===== config.mk =====
export PLATFORM = ihp-sg13g2
export DESIGN_NAME = ysyx_25030093_pc_gen
export DESIGN_NICKNAME = d
export VERILOG_FILES = /design/src/rtl/ysyx_25030093_pc_pkg.sv /design/src/rtl/ysyx_25030093_pc_tgt.sv /design/src/rtl/ysyx_25030093_pc_gen.sv
export SDC_FILE = /design/constraint.sdc
export NUM_CORES = 1
export LEC_CHECK = 0
export ABC_AREA = 1
export BUFFER_PORTS_ARGS = -buffer_cell sg13g2_buf_2
export CAP_MARGIN = 20
export CORE_MARGIN = 20
export CORE_UTILIZATION = 47
export DETAILED_ROUTE_END_ITERATION = 8
export PLACE_DENSITY = 0.74
export SLEW_MARGIN = 20
export SYNTH_ARGS = -nofsm -noshare
export SYNTH_HDL_FRONTEND = slang
export SYNTH_SLANG_ARGS = --single-unit

===== constraint.sdc =====
create_clock -name clk -period 2.9 [get_ports clk]
set_clock_uncertainty 0.15 [all_clocks]
set_input_delay 0 -clock clk [delete_from_list [all_inputs] [get_ports clk]]
set_output_delay 0 -clock clk [all_outputs]
set_load 0.01 [all_outputs]

===== src/rtl/ysyx_25030093_pc_pkg.sv =====
// Shared encodings for the next-PC generator: completion selects, FSM states, trap cause.
package ysyx_25030093_pc_pkg;

  localparam logic [2:0] SEL_SEQ  = 3'b000;
  localparam logic [2:0] SEL_JAL  = 3'b001;
  localparam logic [2:0] SEL_JALR = 3'b010;
  localparam logic [2:0] SEL_BR   = 3'b011;
  localparam logic [2:0] SEL_CSR  = 3'b100;
  localparam logic [2:0] SEL_HOLD = 3'b111;

  localparam int CAUSE_IMISALIGN = 0;

  typedef enum logic [1:0] {
    BOOT  = 2'd0,
    FETCH = 2'd1,
    EXEC  = 2'd2,
    TRAP  = 2'd3
  } pc_state_t;

endpackage


===== src/rtl/ysyx_25030093_pc_tgt.sv =====
// Combinational next-PC target selection and instruction-address misalign detection.
module ysyx_25030093_pc_tgt
  import ysyx_25030093_pc_pkg::*;
#(
  parameter int XLEN   = 32,
  parameter int C_EXT  = 0,
  parameter int ILEN_B = 4
) (
  input  logic [XLEN-1:0] pc,
  input  logic [2:0]      sel,
  input  logic            taken,
  input  logic [XLEN-1:0] rs1,
  input  logic [XLEN-1:0] imm,
  input  logic [XLEN-1:0] csr_tgt,
  output logic [XLEN-1:0] tgt,
  output logic            mis
);

  localparam logic [XLEN-1:0] STEP = XLEN'(ILEN_B);

  logic [XLEN-1:0] seq_tgt;
  logic [XLEN-1:0] rel_tgt;
  logic [XLEN-1:0] jalr_sum;
  logic            chk;
  logic            bad_align;

  assign seq_tgt  = pc + STEP;
  assign rel_tgt  = pc + imm;
  assign jalr_sum = rs1 + imm;

  always_comb begin
    tgt = seq_tgt;
    chk = 1'b0;
    case (sel)
      SEL_JAL: begin
        tgt = rel_tgt;
        chk = 1'b1;
      end
      SEL_JALR: begin
        tgt = {jalr_sum[XLEN-1:1], 1'b0};
        chk = 1'b1;
      end
      SEL_BR: begin
        if (taken) begin
          tgt = rel_tgt;
          chk = 1'b1;
        end
      end
      SEL_CSR: begin
        tgt = csr_tgt;
        chk = 1'b1;
      end
      SEL_HOLD: tgt = pc;
      default:  tgt = seq_tgt;
    endcase
  end

  // Sequential and hold targets are aligned by construction, so only redirects are checked.
  assign bad_align = (C_EXT != 0) ? tgt[0] : (tgt[1] | tgt[0]);
  assign mis       = chk & bad_align;

endmodule


===== src/rtl/ysyx_25030093_pc_gen.sv =====
// Handshaked next-PC generator: issues pc to the IFU, consumes one EXU completion, redirects on misalign.
// Handshakes: a transfer happens on a rising clk edge where valid && ready; valid never depends on ready.
module ysyx_25030093_pc_gen
  import ysyx_25030093_pc_pkg::*;
#(
  parameter int              XLEN      = 32,
  parameter logic [XLEN-1:0] RESET_VEC = 32'h8000_0000,
  parameter int              C_EXT     = 0,
  parameter int              ILEN_B    = 4
) (
  input  logic            clk,
  input  logic            rst_n,
  output logic [XLEN-1:0] pc,
  output logic            pc_valid,
  input  logic            pc_ready,
  input  logic            upd_valid,
  output logic            upd_ready,
  input  logic [2:0]      upd_sel,
  input  logic            upd_taken,
  input  logic [XLEN-1:0] upd_rs1,
  input  logic [XLEN-1:0] upd_imm,
  input  logic [XLEN-1:0] upd_csr_tgt,
  input  logic [XLEN-1:0] trap_vec,
  output logic            trap_valid,
  output logic [XLEN-1:0] trap_tval,
  output logic [1:0]      dbg_state
);

  pc_state_t       state;
  logic [XLEN-1:0] tgt;
  logic            mis;

  ysyx_25030093_pc_tgt #(
    .XLEN   (XLEN),
    .C_EXT  (C_EXT),
    .ILEN_B (ILEN_B)
  ) u_tgt (
    .pc      (pc),
    .sel     (upd_sel),
    .taken   (upd_taken),
    .rs1     (upd_rs1),
    .imm     (upd_imm),
    .csr_tgt (upd_csr_tgt),
    .tgt     (tgt),
    .mis     (mis)
  );

  // Handshake flags are registered alongside the state so exactly one side is ever open.
  always_ff @(posedge clk or negedge rst_n) begin
    if (!rst_n) begin
      state      <= BOOT;
      pc         <= RESET_VEC;
      pc_valid   <= 1'b0;
      upd_ready  <= 1'b0;
      trap_valid <= 1'b0;
      trap_tval  <= '0;
    end else begin
      case (state)
        BOOT: begin
          state    <= FETCH;
          pc_valid <= 1'b1;
        end
        FETCH: begin
          if (pc_ready) begin
            state     <= EXEC;
            pc_valid  <= 1'b0;
            upd_ready <= 1'b1;
          end
        end
        EXEC: begin
          if (upd_valid) begin
            upd_ready <= 1'b0;
            if (mis) begin
              state      <= TRAP;
              trap_valid <= 1'b1;
              trap_tval  <= tgt;
            end else begin
              state    <= FETCH;
              pc       <= tgt;
              pc_valid <= 1'b1;
            end
          end
        end
        TRAP: begin
          state      <= FETCH;
          pc         <= trap_vec;
          trap_valid <= 1'b0;
          pc_valid   <= 1'b1;
        end
        default: begin
          state      <= BOOT;
          pc_valid   <= 1'b0;
          upd_ready  <= 1'b0;
          trap_valid <= 1'b0;
        end
      endcase
    end
  end

  assign dbg_state = state;

endmodule


===== ihp-sg13g2_excerpts/config.mk =====
# Excerpt of ihp-sg13g2/config.mk
# A value set with ?= is a default, which the design's own settings replace.
export DONT_USE_CELLS += \
sg13g2_lgcp_1 \
sg13g2_sighold \
sg13g2_slgcp_1 \
sg13g2_dfrbp_2
export MIN_ROUTING_LAYER    ?= Metal2
export MAX_ROUTING_LAYER    ?= Metal5

===== ihp-sg13g2_excerpts/tech.lef =====
# Excerpt of ihp-sg13g2/lef/sg13g2_tech.lef
LAYER Metal2
  TYPE ROUTING ;
  DIRECTION VERTICAL ;
  PITCH 0.48 ;
  WIDTH 0.20 ;
END Metal2
LAYER Metal3
  TYPE ROUTING ;
  DIRECTION HORIZONTAL ;
  PITCH 0.42 ;
  WIDTH 0.20 ;
END Metal3
LAYER Metal4
  TYPE ROUTING ;
  DIRECTION VERTICAL ;
  PITCH 0.48 ;
  WIDTH 0.20 ;
END Metal4
LAYER Metal5
  TYPE ROUTING ;
  DIRECTION HORIZONTAL ;
  PITCH 0.42 ;
  WIDTH 0.20 ;
END Metal5
# Excerpt of ihp-sg13g2/lef/sg13g2_stdcell.lef
SITE CoreSite
  CLASS CORE ;
  SIZE 0.48 BY 3.78 ;
END CoreSite

===== ihp-sg13g2_excerpts/setRC.tcl =====
# Excerpt of ihp-sg13g2/setRC.tcl
# Resistance in kohm and capacitance in pF, per um of wire. Final timing uses extracted values instead.
set_layer_rc -layer Metal2 -resistance 2.53519E-03 -capacitance 1.69121E-04
set_layer_rc -layer Metal3 -resistance 1.54329E-03 -capacitance 1.82832E-04
set_layer_rc -layer Metal4 -resistance 6.31424E-04 -capacitance 1.66454E-04
set_layer_rc -layer Metal5 -resistance 6.84051E-04 -capacitance 8.57431E-05
set_wire_rc -signal -resistance 2.07259E-03 -capacitance 1.73072E-04
set_wire_rc -clock -resistance 2.48603E-03 -capacitance 1.44812E-04

===== ihp-sg13g2_excerpts/cells.lib =====
/* An excerpt, not the whole library; the values are those that the flow read. It holds, for a
   selection of cell families, the type with the most instances after synthesis of the first run.
   Some cells of the worst setup path after layout of the first run are included. Some of that
   path's arcs have their delay table, with only the index points near the path's slews and loads.
   Everything else is left out. */
/* ihp-sg13g2/lib/sg13g2_stdcell_typ_1p20V_25C.lib */
library (sg13g2_stdcell_typ_1p20V_25C) {
  delay_model : table_lookup;
  capacitive_load_unit (1,pf);
  leakage_power_unit : "1pW";
  time_unit : "1ns";
  voltage_unit : "1V";
  nom_temperature : 25;
  nom_voltage : 1.2;
  operating_conditions (sg13g2_stdcell_typ_1p20V_25C) {
    process : 1;
    temperature : 25;
    voltage : 1.2;
  }
  lu_table_template (TIMING_DELAY_7x7ds1) {
    variable_1 : input_net_transition;
    variable_2 : total_output_net_capacitance;
  }
  cell (sg13g2_a21oi_1) {
    area : 9.072;
    cell_leakage_power : 114.477;
    pin (Y) {
      direction : "output";
      function : "!((A1*A2)+B1)";
      max_capacitance : 0.3;
    }
    pin (A1) {
      direction : "input";
      capacitance : 0.00301392;
    }
    pin (A2) {
      direction : "input";
      capacitance : 0.00304949;
    }
    pin (B1) {
      direction : "input";
      capacitance : 0.00287829;
    }
  }
  cell (sg13g2_buf_1) {
    area : 7.2576;
    pin (X) {
      direction : "output";
      function : "A";
      max_capacitance : 0.3;
      timing () {
        related_pin : "A";
        timing_sense : positive_unate;
        timing_type : combinational;
        cell_fall (TIMING_DELAY_7x7ds1) {
          index_1 ("0.0186, 0.0966, 0.174");
          index_2 ("0.001, 0.0234");
          values ( \
            "0.0526983, 0.107891", \
            "0.0854813, 0.142136", \
            "0.105421, 0.163464" \
          );
        }
      }
    }
    pin (A) {
      direction : "input";
      capacitance : 0.00226339;
    }
  }
  cell (sg13g2_dfrbpq_1) {
    area : 48.9888;
    cell_leakage_power : 510.516;
    pin (Q) {
      direction : "output";
      function : "IQ";
      max_capacitance : 0.3;
    }
    pin (CLK) {
      direction : "input";
      capacitance : 0.00276968;
    }
    pin (D) {
      direction : "input";
      capacitance : 0.00141962;
    }
    pin (RESET_B) {
      direction : "input";
      capacitance : 0.00508666;
    }
    ff (IQ,IQN) {
      clear : "RESET_B'";
      clocked_on : "CLK";
      next_state : "D";
    }
  }
  cell (sg13g2_dfrbpq_2) {
    area : 50.8032;
    pin (Q) {
      direction : "output";
      function : "IQ";
      max_capacitance : 0.6;
      timing () {
        related_pin : "CLK";
        timing_sense : non_unate;
        timing_type : rising_edge;
        cell_rise (TIMING_DELAY_7x7ds1) {
          index_1 ("0.0186, 0.0966, 0.174");
          index_2 ("0.001, 0.0468, 0.078");
          values ( \
            "0.167479, 0.239245, 0.282804", \
            "0.205028, 0.276785, 0.320311", \
            "0.230715, 0.302456, 0.345941" \
          );
        }
      }
    }
    pin (CLK) {
      direction : "input";
      capacitance : 0.00277906;
    }
    pin (D) {
      direction : "input";
      capacitance : 0.00142328;
    }
    pin (RESET_B) {
      direction : "input";
      capacitance : 0.00513072;
    }
    ff (IQ,IQN) {
      clear : "RESET_B'";
      clocked_on : "CLK";
      next_state : "D";
    }
  }
  cell (sg13g2_inv_1) {
    area : 5.4432;
    cell_leakage_power : 63.0032;
    pin (Y) {
      direction : "output";
      function : "!(A)";
      max_capacitance : 0.3;
    }
    pin (A) {
      direction : "input";
      capacitance : 0.00286745;
    }
  }
  cell (sg13g2_mux2_1) {
    area : 18.144;
    pin (X) {
      direction : "output";
      function : "(!S*A0)+(S*A1)";
      max_capacitance : 0.3;
      timing () {
        related_pin : "A1";
        timing_sense : positive_unate;
        timing_type : combinational;
        cell_fall (TIMING_DELAY_7x7ds1) {
          index_1 ("0.0966, 0.174");
          index_2 ("0.001, 0.0234, 0.039");
          values ( \
            "0.128675, 0.204437, 0.242149", \
            "0.152699, 0.230586, 0.268573" \
          );
        }
      }
    }
    pin (A0) {
      direction : "input";
      capacitance : 0.00278055;
    }
    pin (A1) {
      direction : "input";
      capacitance : 0.00288461;
    }
    pin (S) {
      direction : "input";
      capacitance : 0.00505031;
    }
  }
  cell (sg13g2_nand2_1) {
    area : 7.2576;
    cell_leakage_power : 81.2456;
    pin (Y) {
      direction : "output";
      function : "!(A*B)";
      max_capacitance : 0.3;
    }
    pin (A) {
      direction : "input";
      capacitance : 0.00288593;
    }
    pin (B) {
      direction : "input";
      capacitance : 0.00297812;
    }
  }
  cell (sg13g2_nand2_2) {
    area : 10.8864;
    pin (Y) {
      direction : "output";
      function : "!(A*B)";
      max_capacitance : 0.6;
      timing () {
        related_pin : "A";
        timing_sense : negative_unate;
        timing_type : combinational;
        cell_rise (TIMING_DELAY_7x7ds1) {
          index_1 ("0.0186, 0.0966");
          index_2 ("0.001, 0.0468, 0.078");
          values ( \
            "0.0204448, 0.0866931, 0.130066", \
            "0.0389719, 0.129352, 0.17423" \
          );
        }
      }
    }
    pin (A) {
      direction : "input";
      capacitance : 0.00559162;
    }
    pin (B) {
      direction : "input";
      capacitance : 0.00571313;
    }
  }
  cell (sg13g2_nand3_1) {
    area : 9.072;
    pin (Y) {
      direction : "output";
      function : "!(A*B*C)";
      max_capacitance : 0.3;
      timing () {
        related_pin : "A";
        timing_sense : negative_unate;
        timing_type : combinational;
        cell_rise (TIMING_DELAY_7x7ds1) {
          index_1 ("0.0966, 0.174");
          index_2 ("0.001, 0.0234");
          values ( \
            "0.0492942, 0.132368", \
            "0.0610425, 0.166523" \
          );
        }
      }
    }
    pin (A) {
      direction : "input";
      capacitance : 0.00287977;
    }
    pin (B) {
      direction : "input";
      capacitance : 0.00300949;
    }
    pin (C) {
      direction : "input";
      capacitance : 0.00297917;
    }
  }
  cell (sg13g2_o21ai_1) {
    area : 9.072;
    pin (Y) {
      direction : "output";
      function : "!((A1+A2)*B1)";
      max_capacitance : 0.3;
      timing () {
        related_pin : "A2";
        timing_sense : negative_unate;
        timing_type : combinational;
        cell_rise (TIMING_DELAY_7x7ds1) {
          index_1 ("0.0186, 0.0966");
          index_2 ("0.001, 0.0234, 0.039");
          values ( \
            "0.0584838, 0.216364, 0.323736", \
            "0.0878974, 0.251992, 0.359716" \
          );
        }
      }
    }
    pin (A1) {
      direction : "input";
      capacitance : 0.00337155;
    }
    pin (A2) {
      direction : "input";
      capacitance : 0.0033406;
    }
    pin (B1) {
      direction : "input";
      capacitance : 0.00320963;
    }
  }
}

# Cells and area after synthesis of the first run, for the excerpt's cell types
[synth_cell_usage]
columns = ["cell_type", "n", "area_um2"]
rows = [
  ["nand2_1", 233, 1691.0],
  ["inv_1", 205, 1115.9],
  ["a21oi_1", 93, 843.7],
  ["nand3_1", 92, 834.6],
  ["dfrbpq_1", 69, 3380.2],
  ["o21ai_1", 68, 616.9],
  ["nand2_2", 53, 577.0],
  ["mux2_1", 29, 526.2],
  ["buf_1", 20, 145.2],
  ["other types (23)", 268, 3002.5],
  ["all cells", 1130, 12733.2],
]

# Worst setup path after layout of the first run, arc by arc
# With extracted wires. A load is pins plus wire; the timer also models wire resistance, so a delay can differ from the table's value at that load.
[layout_launch]
path_kind = "flip-flop to flip-flop"
launch_clock_arrival_ns = 0.3049
[layout_path_arcs]
columns = ["cell_type", "arc", "edge_in_out", "wire_delay_in_ns", "input_transition_ns", "output_load_pF", "arc_delay_ns"]
rows = [
  ["dfrbpq_2", "CLK->Q", "rise->rise", 0.0000, 0.0290, 0.0113, 0.1886],
  ["nand2_2", "A->Y", "rise->fall", 0.0001, 0.0370, 0.0088, 0.0507],
  ["o21ai_1", "A2->Y", "fall->rise", 0.0001, 0.0402, 0.0108, 0.1366],
  ["nand2_2", "B->Y", "rise->fall", 0.0001, 0.1383, 0.0129, 0.0963],
  ["nand2_2", "A->Y", "fall->rise", 0.0002, 0.0603, 0.0078, 0.0420],
  ["nand3_1", "A->Y", "rise->fall", 0.0001, 0.0330, 0.0096, 0.1020],
  ["nand3_1", "A->Y", "fall->rise", 0.0001, 0.1028, 0.0084, 0.0781],
  ["nand3_1", "A->Y", "rise->fall", 0.0001, 0.0622, 0.0125, 0.1316],
  ["buf_1", "A->X", "fall->fall", 0.0000, 0.1267, 0.0062, 0.1066],
  ["buf_1", "A->X", "fall->fall", 0.0001, 0.0318, 0.0078, 0.0749],
  ["buf_1", "A->X", "fall->fall", 0.0001, 0.0333, 0.0033, 0.0645],
  ["buf_1", "A->X", "fall->fall", 0.0000, 0.0209, 0.0034, 0.0595],
  ["(+20 left out)", "-", "-", "-", "-", "-", "-"],
  ["buf_1", "A->X", "fall->fall", 0.0001, 0.0336, 0.0035, 0.0652],
  ["buf_1", "A->X", "fall->fall", 0.0000, 0.0216, 0.0089, 0.0733],
  ["buf_1", "A->X", "fall->fall", 0.0002, 0.0363, 0.0104, 0.0833],
  ["buf_1", "A->X", "fall->fall", 0.0002, 0.0410, 0.0055, 0.0734],
  ["buf_1", "A->X", "fall->fall", 0.0000, 0.0272, 0.0071, 0.0713],
  ["buf_1", "A->X", "fall->fall", 0.0001, 0.0312, 0.0080, 0.0753],
  ["buf_1", "A->X", "fall->fall", 0.0001, 0.0340, 0.0092, 0.0795],
  ["buf_1", "A->X", "fall->fall", 0.0002, 0.0376, 0.0086, 0.0796],
  ["buf_1", "A->X", "fall->fall", 0.0001, 0.0360, 0.0066, 0.0737],
  ["nand3b_1", "C->Y", "fall->rise", 0.0001, 0.0299, 0.0082, 0.0572],
  ["nand3_1", "A->Y", "rise->fall", 0.0001, 0.0559, 0.0077, 0.0983],
  ["mux2_1", "A1->X", "fall->fall", 0.0000, 0.0993, 0.0019, 0.1325],
]
[layout_capture]
arrival_ns = 3.7626
required_time_ns = 2.9346
path_slack_ns = -0.8280

==> results.md, run 1 <==
- Final worst slack: -828 ps
- TNS Setup: -10500 ps
- LEAKAGE: between 500 and 600 nW
- Most frequent CP cell: buf_1
- Fin area: between 15000 and 20000 sq um
- Worst hold stages: 8
- DIE HEIGHT: approximately 200 um
- Hold Crit Class: in2reg
- Worst Tran Pin Value: between 200 and 300 ps
- Clk sinks: 69
- Core box area: 26100 sq um
- Avg Vias per Cell: around 5.8
- Critical Path RT: 2930 ps
- First-pass GRT wire length: around 67 mm
- # IOs: 205
- Pre-CTS setup slack: -464 ps
- Placer Congestion: approximately 0.57
- Nets: 1865
- Cell count of the worst reg-to-reg path: 43
- Synth Instances: 1130
- Avg Inst Size Synth: around 11 sq um
- Crit start category: flip-flop
- #FFs+latches synth: 69
- Crit. Startpoint: pc[0]$_DFFE_PN0P_
- TritonCTS clock tree: built
- Mux contribution to synthesized area: a little over 4%
- Metal3 WL: ~18 mm
- Largest net degree at the start of global routing: 17
- Layout fillers: approximately 1300
- Fmax: 268 MHz
- Die Wd: around 200 um
- Area share of the largest cell type after synthesis: between 20% and 30%
- CTS clock-pin slew for the worst setup and hold paths: roughly 30 ps
- Power density cells: ~370 nW/um^2
- Hpwl dp: roughly 31 mm
- Sink of the worst hold path: pc[30]$_DFFE_PN0P_
- Xor/xnor share of the synthesized area: less than 1%
- Number of antenna violations at the first check in global routing: 0
- Compound-Gate Fraction of Synth Area: between 10% and 20%
- Synth area leader: dfrbpq_1
- Critical-path top delay cell: dfrbpq_2
- Seq/Total Area, Yosys: roughly a quarter
- Via count: just over 10000
- Fin crit period: ~3700 ps
- Final setup violation count: 23
- Placed cell area: between 15000 and 20000 sq um
- Main synth FF type: dfrbpq_1
- YS warnings: 1
- CTS Buf Count: 17
- Outcome: finished, violations left
- Diode count: 0
- Most common cell after layout, fill and taps aside: buf_1
- DIE AREA: 41900 sq um
- Max Fanout on Critical Path: 2
- Remaining global-route overflow: 0
- Dominant cells by area after synthesis: dfrbpq_1, nand2_1, inv_1
- DRT Metal2 WL: 21.1 mm
- Routed Metal4 length: between 4 and 5 mm
- Relative slew slack: 88.3%
- Area Overhead vs Synth: 47.3%
- H-tree levels: 4
- Kind of critical path: reg2reg
- Crit end category: flip-flop
- Data arrival time of the worst path: roughly 3800 ps
- Failing checks: fanout limit, setup timing
- Gr usage total: 13.9%
- Initial Utilization: between 40% and 50%
- Register area: between 3000 and 4000 sq um
- DRC: 0
- Port bufs: around 200
- Final WL: around 43 mm
- Slowest stage delay, CP: around 190 ps
- Most frequent cells in the layout: buf_1, nand2_1, buf_2
- Final ANT Viol Nets: 0
- Slew Viols, Final: 0
- Tap cells: 0
- Multi-input logic area: about 8000 sq um
- Cell area after synthesis: ~13000 sq um
- Largest family of logic cells by synthesized area: simple AND/OR/NAND/NOR gates
- Simple-gate share of the synthesized area: between 40% and 50%
- Maximum Capacitance Violations: 0
- Skew-Pair Late Insertion Delay: between 300 and 400 ps
- Final period utilization: 129%
- Row count: 42
- Hold Crit Start: upd_rs1[30]
- Post-DR wirelength/cell: between 20 and 25 um
- Cell variety after synth: 32
- Share of cells above drive strength 1: 19.6%
- Syn nets: 1266
- Max-fanout violation count: 1
- Clock root cell: buf_8
- Flop-to-flop setup slack: -830 ps
- Initial DRC Count: around 730
- Max VDD drop: about 10 mV
- Worst reg2reg path startpoint: pc[0]$_DFFE_PN0P_
- RSZ-0062 raised after global routing: true
- Vias in the first global route: slightly below 10000
- R2R Path End: trap_tval[6]$_DFFE_PN0P_
- Router iterations before antenna repair: 5
- Final Hold Vio Count: 0
- Final Hold Slack: roughly 58 ps
- Clk buf depth: 2
-- registers in the layout (all words and copies together), names as in the netlist --
signal,flops
pc,32
trap_tval,32
dbg_state,2
pc_valid,1
trap_valid,1
upd_ready,1
-- synthesized netlist by cell type (11+ instances only) --
library cell,number
nand3b_1,41
buf_1,20
buf_8,12
a21oi_1,93
mux2_1,29
nand2_1,233
nand2b_1,31
dfrbpq_1,69
nor2_2,14
nor2_1,56
nand2_2,53
nand3_1,92
nor3_1,29
a221oi_1,30
o21ai_1,68
inv_1,205
nand2b_2,11
-- area by class of cell --
| cell class | count | area share [%] |
|---|---|---|
| Sequential cell | 69 | 18.1 |
| Timing Repair Buffer | 614 | 29.9 |
| Inverter | 209 | 6.12 |
| Multi-Input combinational cell | 818 | 41.5 |
| Clock buffer | 21 | 4.15 |
| Clock inverter | 11 | 0.319 |
-- per-layer routing --
| metal | track usage [%] | part of all wire (%) |
|---|---|---|
| Metal2 | 35.6 | 49 |
| Metal3 | 20.1 | 41 |
| Metal4 | 1.70 | 10 |
| Metal5 | 0 | 0.26 |
-- what timing repair did --
item	4_1_cts	5_1_grt
resized for setup	1	17
setup buffers	193	64
hold buffers	83	0
cloned	0	0
pin swaps	11	29
setup endpoints to repair	17	39
endpoints found under the hold margin	75	0
-- stage by stage --
stage          util (%)  instances  power, mW
3_3_place_gp       60.2       1510       4.80
3_5_place_dp       60.2       1510       4.86
4_1_cts            73.9       1816       6.83
6_report           72.0       1742       6.86
5_1_grt            72.0       1742       7.33
2_1_floorplan         -       1130       3.81
-- critical path: cells and delay by family, from the launching register on --
family | cells | cell delay, ps
muxes | 1 | 130
AOI/OAI and AO/OA | 1 | 140
buffers and inverters | 33 | 2330
and+or+nand+nor | 8 | 660
DFF | 1 | 190
-- where the power goes --
part | switching (mW) | total (mW) | internal (mW)
logic | 1.93 | 3.52 | 1.59
clock network | 0.379 | 1.23 | 0.852
registers | 0.230 | 2.10 | 1.87
-- how the worst max path moves through the flow --
stage / end / slack [ps] / cells past startpoint
global route: pc[6]$_DFFE_PN0P_ / -1040 / 44
floorplan: pc[31]$_DFFE_PN1P_ / -60 / 39
global placement: trap_tval[30]$_DFFE_PN0P_ / -380 / 35
finish: trap_tval[6]$_DFFE_PN0P_ / -830 / 43
detailed placement: trap_tval[30]$_DFFE_PN0P_ / -460 / 35
CTS: pc[30]$_DFFE_PN0P_ / -450 / 36
-- cells by family (layout without fill, tap and decap cells) --
kind of cell,count (synthesis),after routing
compound gates,202,202
xor+xnor,5,5
buf+inv,243,855
flops,69,69
mux,29,29
simple gates,582,582
Note: power is estimated with default switching activity, not from simulation.
==> run 2: changes to the inputs <==
MAX_ROUTING_LAYER = Metal4   (was default)
==> run 2 against run 1 <==
Effect of this change:
- highest routed layer is now Metal4
- sequential share of layout area decreased by 0.070 points
- critical path depth increased by 1
- critical endpoint is now pc[6]$_DFFE_PN0P_
- die area unchanged
- final area increased by 0.39%
- flip-flop and latch count unchanged
- maximum frequency decreased by 1.9%
- wire length increased by 0.30%
- largest power group unchanged
- sequential power about the same
- the run still ends with fanout limit, setup timing unresolved
- combinational power increased by 2%
- critical path type unchanged
- setup slack got worse by 71 ps
- first-iteration DRC count decreased by 1.6%
- register-to-register slack got worse by 70 ps
==> results.md, run 2 (synthesized netlist as in run 1, its figures left out) <==
- Max VDD drop: 9.81 mV (-5.6%)
- Slowest stage delay, CP: 190 ps (about the same)
- RSZ-0062 raised after global routing: true
- Number of antenna violations at the first check in global routing: 0 (unchanged)
- Most frequent cells in the layout: buf_1, nand2_1, buf_2
- Cell count of the worst reg-to-reg path: 44 (+2.3%)
- Outcome: finished, violations left
- Fin util: 72.3% (+0.28 points)
- Final worst slack: -899 ps (-71.3 ps)
- Initial DRC Count: 721 (-1.6%)
- DRC: 0 (unchanged)
- Final period utilization: 131% (+2.5 points)
- Worst reg2reg path startpoint: pc[1]$_DFFE_PN0P_
- Most frequent CP cell: buf_1
- Max-fanout violation count: 1 (unchanged)
- Fmax: 263 MHz (-1.9%)
- DIE HEIGHT: 205 um (unchanged)
- Worst Tran Pin Value: 333 ps (+40.1 ps)
- Clock root cell: buf_8
- Metal3 WL: 18.0 mm (+1.2%)
- TNS Setup: -11010 ps (-508 ps)
- DRT Metal2 WL: 21.2 mm (+0.69%)
- Final Hold Vio Count: 0 (unchanged)
- R2R Path End: pc[6]$_DFFE_PN0P_
- CTS clock-pin slew for the worst setup and hold paths: 30 ps (about the same)
- Via count: 10100 (+0.15%)
- Placer Congestion: 0.715 (+25%)
- Final setup violation count: 26 (+13%)
- Tap cells: 0 (unchanged)
- Hpwl dp: 31.2 mm (unchanged)
- H-tree levels: 4 (unchanged)
- Slew Viols, Final: 0 (unchanged)
- Core box area: 26100 sq um (unchanged)
- Clk buf depth: 2 (unchanged)
- Crit end category: flip-flop
- Crit. Startpoint: pc[1]$_DFFE_PN0P_
- TritonCTS clock tree: built
- Largest net degree at the start of global routing: 17 (unchanged)
- Fin crit period: 3800 ps (+71.3 ps)
- Routed Metal4 length: 4.32 mm (-2.6%)
- Initial Utilization: 48.9% (unchanged)
- CTS Buf Count: 17 (unchanged)
- # IOs: 205 (unchanged)
- First-pass GRT wire length: 67.0 mm (+0.18%)
- LEAKAGE: 596 nW (-0.47%)
- Data arrival time of the worst path: 3820 ps (+60 ps)
- Max Fanout on Critical Path: 3 (+1)
- Power density cells: 367 nW/um^2 (+0.47%)
- Multi-input logic area: 7790 sq um (unchanged)
- Remaining global-route overflow: 0 (unchanged)
- Final Hold Slack: 58.0 ps (+0.223 ps)
- Hold Crit Class: in2reg
- Register area: 3390 sq um (unchanged)
- Most common cell after layout, fill and taps aside: buf_1
- Share of cells above drive strength 1: 19.7% (+0.15 points)
- Row count: 42 (unchanged)
- Diode count: 0 (unchanged)
- Skew-Pair Late Insertion Delay: 310 ps (about the same)
- Layout fillers: 1259 (-0.63%)
- Non-filler instance count after layout: 1749 (+0.40%)
- Area Overhead vs Synth: 47.9%
- Relative slew slack: 86.7% (-1.6 points)
- Maximum Capacitance Violations: 0 (unchanged)
- Final ANT Viol Nets: 0 (unchanged)
- Critical-path top delay cell: dfrbpq_2
- Final WL: 43.6 mm (+0.30%)
- Router iterations before antenna repair: 5 (unchanged)
- Gr usage total: 19.2% (+5.4 points)
- Kind of critical path: reg2reg
- DIE AREA: 41900 sq um (unchanged)
- Clk sinks: 69 (unchanged)
- Post-Place Cells: 1510 (unchanged)
- Die Wd: 205 um (unchanged)
- Critical Path RT: 2920 ps (about the same)
- Port bufs: 204 (unchanged)
- Post-DR wirelength/cell: 24.9 um (-0.10%)
- Avg Vias per Cell: 5.80 (-0.25%)
- Hold Crit Start: upd_rs1[30]
- Nets: 1872 (+0.38%)
- Critical Path End: pc[6]$_DFFE_PN0P_
- Crit start category: flip-flop
- Vias in the first global route: 9892 (+0.60%)
- Failing checks: fanout limit, setup timing
- Flop-to-flop setup slack: -900 ps (-70 ps)
==> run 2: changes by cell type in the layout (fill, tap and decap cells not counted) <==
cell	change
buf_1	+3
buf_8	+1
buf_2	+3
==> run 2: worst max-delay path: cells and delay by family (launching register included) <==
family	cells	cell delay [ps]
buffers and inverters	33	2480
AOI/OAI and AO/OA	2	190
DFF	1	190
and+or+nand+nor	9	640
==> run 2: worst min-delay path by stage <==
stage                                  endpoint  cells after the start
after global routing         pc[30]$_DFFE_PN0P_                      8
after CTS                    pc[30]$_DFFE_PN0P_                      8
after detailed placement  upd_ready$_DFFE_PN0P_                      2
final                        pc[30]$_DFFE_PN0P_                      8
after floorplan           upd_ready$_DFFE_PN0P_                      1
after global placement    upd_ready$_DFFE_PN0P_                      2
==> run 2: area by class of cell <==
class / instances / share of cell area (%)
multi-input combinational: 818 / 41.3
clock inverter: 11 / 0.318
sequential: 69 / 18.0
inverter: 209 / 6.10
clock buffer: 21 / 4.13
timing repair buffer: 621 / 30.1
==> run 2: where the power goes <==
group,switching [mW],internal (mW)
registers,0.229,1.87
clock network,0.382,0.853
logic,1.96,1.62
total,2.57,4.35
==> run 2: repair_timing <==
item	CTS	global route
setup buffers	193	64
pin swaps	11	28
endpoints found under the setup margin	17	39
hold buffers	83	0
resized for setup	1	23
endpoints found under the hold margin	75	0
==> run 2: stage by stage <==
step / power [mW] / area [sq um] / setup WS (ps)
floorplan: 3.81 / 12700 / -64.9
CTS: 6.83 / 19300 / -454
global route: 7.38 / 18800 / -1080
global placement: 4.80 / 15700 / -384
finish: 6.91 / 18800 / -899
detailed placement: 4.86 / 15700 / -464
==> run 2: routing by layer <==
layer	share of wire (%)	track usage (%)	up-vias
Metal1	-	-	4951
Metal4	9.9	2.06	0
Metal5	0	-	-
Metal2	49	35.2	4599
Metal3	41	20.2	586
==> run 3: changes to the inputs <==
ABC_AREA = default   (was 1)
PLACE_DENSITY = 0.73   (was 0.74)
==> run 3 against run 2 <==
Effect of this change:
- cell count down 17%
- sequential share of layout area up 1.1 points
- setup slack better by 1100 ps
- die area up 6.4%
- register-to-register slack better by 1100 ps
- synthesized area up 8.0%
- combinational power down 25%
- first-iteration DRC count down 18%
- the run ends with fanout limit unresolved
- wire length down 7.9%
- largest cell class unchanged
- sequential power about the same
- flip-flop and latch count unchanged
- core utilization down 9.9 points
==> results.md, run 3 <==
- Critical Path, Cell by Cell: and3_1 > and4_1 > nand2_2 > nor3_2 > nand4_1 > nor4_2 > nand3_1 > a21o_1 > a221oi_1 > o21ai_1 > nor3_2 > a21oi_1 > mux2_1
- Worst Tran Pin Value: 365 ps (+31.8 ps)
- Die Wd: 211 um (+3.1%)
- Sink of the worst hold path: pc[14]$_DFFE_PN0P_
- Share of cells above drive strength 1: 17.3% (-2.4 points)
- Crit end category: flip-flop
- Core box area: 28300 sq um (+8.7%)
- Final ANT Viol Nets: 0 (unchanged)
- Total Power: 6.03 mW (-13%)
- Fin crit period: 2690 ps (-1110 ps)
- Failing checks: fanout limit
- Main synth FF type: dfrbpq_1
- Power density cells: 341 nW/um^2 (-7.1%)
- Worst hold stages: 7 (-1)
- Largest net degree at the start of global routing: 17 (unchanged)
- Kind of critical path: reg2reg
- R2R Path End: pc[28]$_DFFE_PN0P_
- Clock root cell: buf_8
- TritonCTS clock tree: built
- # IOs: 205 (unchanged)
- Most common cell after layout, fill and taps aside: buf_2
- DIE HEIGHT: 211 um (+3.1%)
- Nets: 1573 (-16%)
- Final period utilization: 92.7% (-38 points)
- Final setup violation count: 0 (-100%)
- Initial Utilization: 48.5% (-0.36 points)
- Count leader, synth: o21ai_1
- Clk buf depth: 2 (unchanged)
- Skew-Pair Late Insertion Delay: 300 ps (about the same)
- Clk sinks: 69 (unchanged)
- LEAKAGE: 783 nW (+31%)
- Fmax: 372 MHz (+41%)
- Relative slew slack: 85.4% (-1.3 points)
- Row count: 44 (+4.8%)
- Commonest cells in the netlist: o21ai_1, nand2_1, a21oi_1, nor2_1, buf_1
- Max-fanout violation count: 1 (unchanged)
- Avg Vias per Cell: 6.36 (+9.7%)
- Seq/Total Area, Yosys: 24.6% (-2.0 points)
- DRC: 0 (unchanged)
- Port bufs: 204 (unchanged)
- DIE AREA: 44500 sq um (+6.4%)
- YS warnings: 1 (unchanged)
- Metal3 WL: 17.5 mm (-3.1%)
- Hpwl dp: 32.0 mm (+2.4%)
- Most frequent CP cell: nor3_2
- Gr usage total: 16.3% (-2.9 points)
- CTS Buf Count: 17 (unchanged)
- Area share of the largest cell type after synthesis: 24.6% (-2.0 points)
- Max Fanout on Critical Path: 8 (+5)
- Routed Metal4 length: 2.43 mm (-44%)
- Cell count of the worst reg-to-reg path: 13 (-70%)
- First-pass GRT wire length: 60.6 mm (-9.5%)
- Slowest stage delay, CP: 270 ps (+80 ps)
- Cell variety after synth: 36 (+13%)
- Synth Instances: 1138 (+0.71%)
- H-tree levels: 4 (unchanged)
- WP buf/inv: 0 (-100%)
- Avg Inst Size Synth: 12.1 sq um (+7.2%)
- Tap cells: 0 (unchanged)
- CTS clock-pin slew for the worst setup and hold paths: 30 ps (about the same)
- Crit. Startpoint: pc[2]$_DFFE_PN0P_
- Router iterations before antenna repair: 4 (-1)
- Initial DRC Count: 588 (-18%)
- Diode count: 0 (unchanged)
- Final Hold Vio Count: 0 (unchanged)
- Placer Congestion: 0.706 (-1.4%)
- Outcome: finished, violations left
- Vias in the first global route: 8761 (-11%)
- Remaining global-route overflow: 0 (unchanged)
- Flop-to-flop setup slack: 210 ps (+1110 ps)
- Slew Viols, Final: 0 (unchanged)
- #FFs+latches synth: 69 (unchanged)
- Hold Crit Start: upd_rs1[13]
- TNS Setup: 0 ps (+11010 ps)
- Number of antenna violations at the first check in global routing: 0 (unchanged)
- Via count: 9193 (-9.3%)
- Area Overhead vs Synth: 28.5%
- Critical-path top delay cell: dfrbpq_1
- Hold Crit Class: in2reg
- Final WL: 40.2 mm (-7.9%)
- Most frequent cells in the layout: buf_2, o21ai_1, nand2_1
- Critical Path RT: 2930 ps (about the same)
- Max VDD drop: 8.07 mV (-18%)
- Cell area after synthesis: 13700 sq um (+8.0%)
- Worst reg2reg path startpoint: pc[2]$_DFFE_PN0P_
- Maximum Capacitance Violations: 0 (unchanged)
- Synth area leader: dfrbpq_1
- Dominant cells by area after synthesis: dfrbpq_1, o21ai_1, xnor2_1
- Crit start category: flip-flop
- Data arrival time of the worst path: 2720 ps (-1100 ps)
- DRT Metal2 WL: 20.3 mm (-4.6%)
- WP depth: 13 (-70%)
- Syn nets: 1274 (+0.63%)
- Post-DR wirelength/cell: 27.8 um (+11%)
- Critical path's top delay family: simple AND/OR/NAND/NOR gates
==> run 3: worst reg2reg max path, stage delays in order (launching register included) <==
cell      delay, ps
dfrbpq_1        270
and3_1          240
and4_1          240
nand2_2         120
nor3_2          200
nand4_1         230
nor4_2          250
nand3_1         160
a21o_1          140
a221oi_1        130
o21ai_1         110
nor3_2          120
a21oi_1          90
mux2_1          120
==> run 3: logic make-up (layout without fill, tap and decap cells) <==
group                     Yosys count  count (layout)  share of synthesized area (%)
muxes                              14              14                           1.85
and+or+nand+nor                   423             423                           26.8
DFF                                69              69                           24.6
AOI/OAI and AO/OA                 356             356                           26.0
buffers and inverters             164             472                           8.87
xor gates and xnor gates          112             112                           11.8
==> run 3: worst max path at each step <==
stage,endpoint
after CTS,trap_tval[22]$_DFFE_PN0P_
final,pc[28]$_DFFE_PN0P_
after floorplan,trap_tval[31]$_DFFE_PN0P_
after detailed placement,trap_tval[31]$_DFFE_PN0P_
after global placement,trap_tval[31]$_DFFE_PN0P_
after global routing,trap_tval[31]$_DFFE_PN0P_
==> run 3: layout make-up <==
type | instances | area [sq um]
clock buffers | 17 | 749
clock inverters | 11 | 59.9
fillers | 1563 | 10700
inverters | 47 | 256
multi-input cells | 905 | 9150
flip-flops and latches | 69 | 3380
repair buffers | 397 | 4070
==> run 3: report_power, final <==
group | switching [mW] | total (mW) | internal (mW)
combinational | 1.47 | 2.68 | 1.21
sequential | 0.269 | 2.13 | 1.86
clock | 0.380 | 1.22 | 0.837
total | 2.12 | 6.03 | 3.90
==> run 3: what timing repair did <==
item                                    CTS  global route
gates resized for setup                   0             2
hold endpoints to repair                 78             0
setup buffers                             0             2
endpoints found under the setup margin    0            11
hold buffers                             86             0
==> run 3: per-stage QoR <==
| stage | utilization, % | cell area [sq um] | hold WS [ps] | setup slack (ps) | cells |
|---|---|---|---|---|---|
| after floorplan | - | 13700 | -53.0 | 456 | 1138 |
| after global placement | 54.4 | 15400 | 53.4 | 193 | 1330 |
| after detailed placement | 54.4 | 15400 | 53.1 | 90.1 | 1330 |
| after CTS | 62.2 | 17600 | 0.624 | 56.3 | 1444 |
| after global routing | 62.3 | 17700 | 36.0 | -0.591 | 1446 |
| final | 62.3 | 17700 | 3.98 | 212 | 1446 |
==> run 3: metal layers <==
metal	track usage, %	part of all wire, %
Metal2	29.8	50
Metal3	18.1	44
Metal4	0.466	6.1
Metal5	-	0
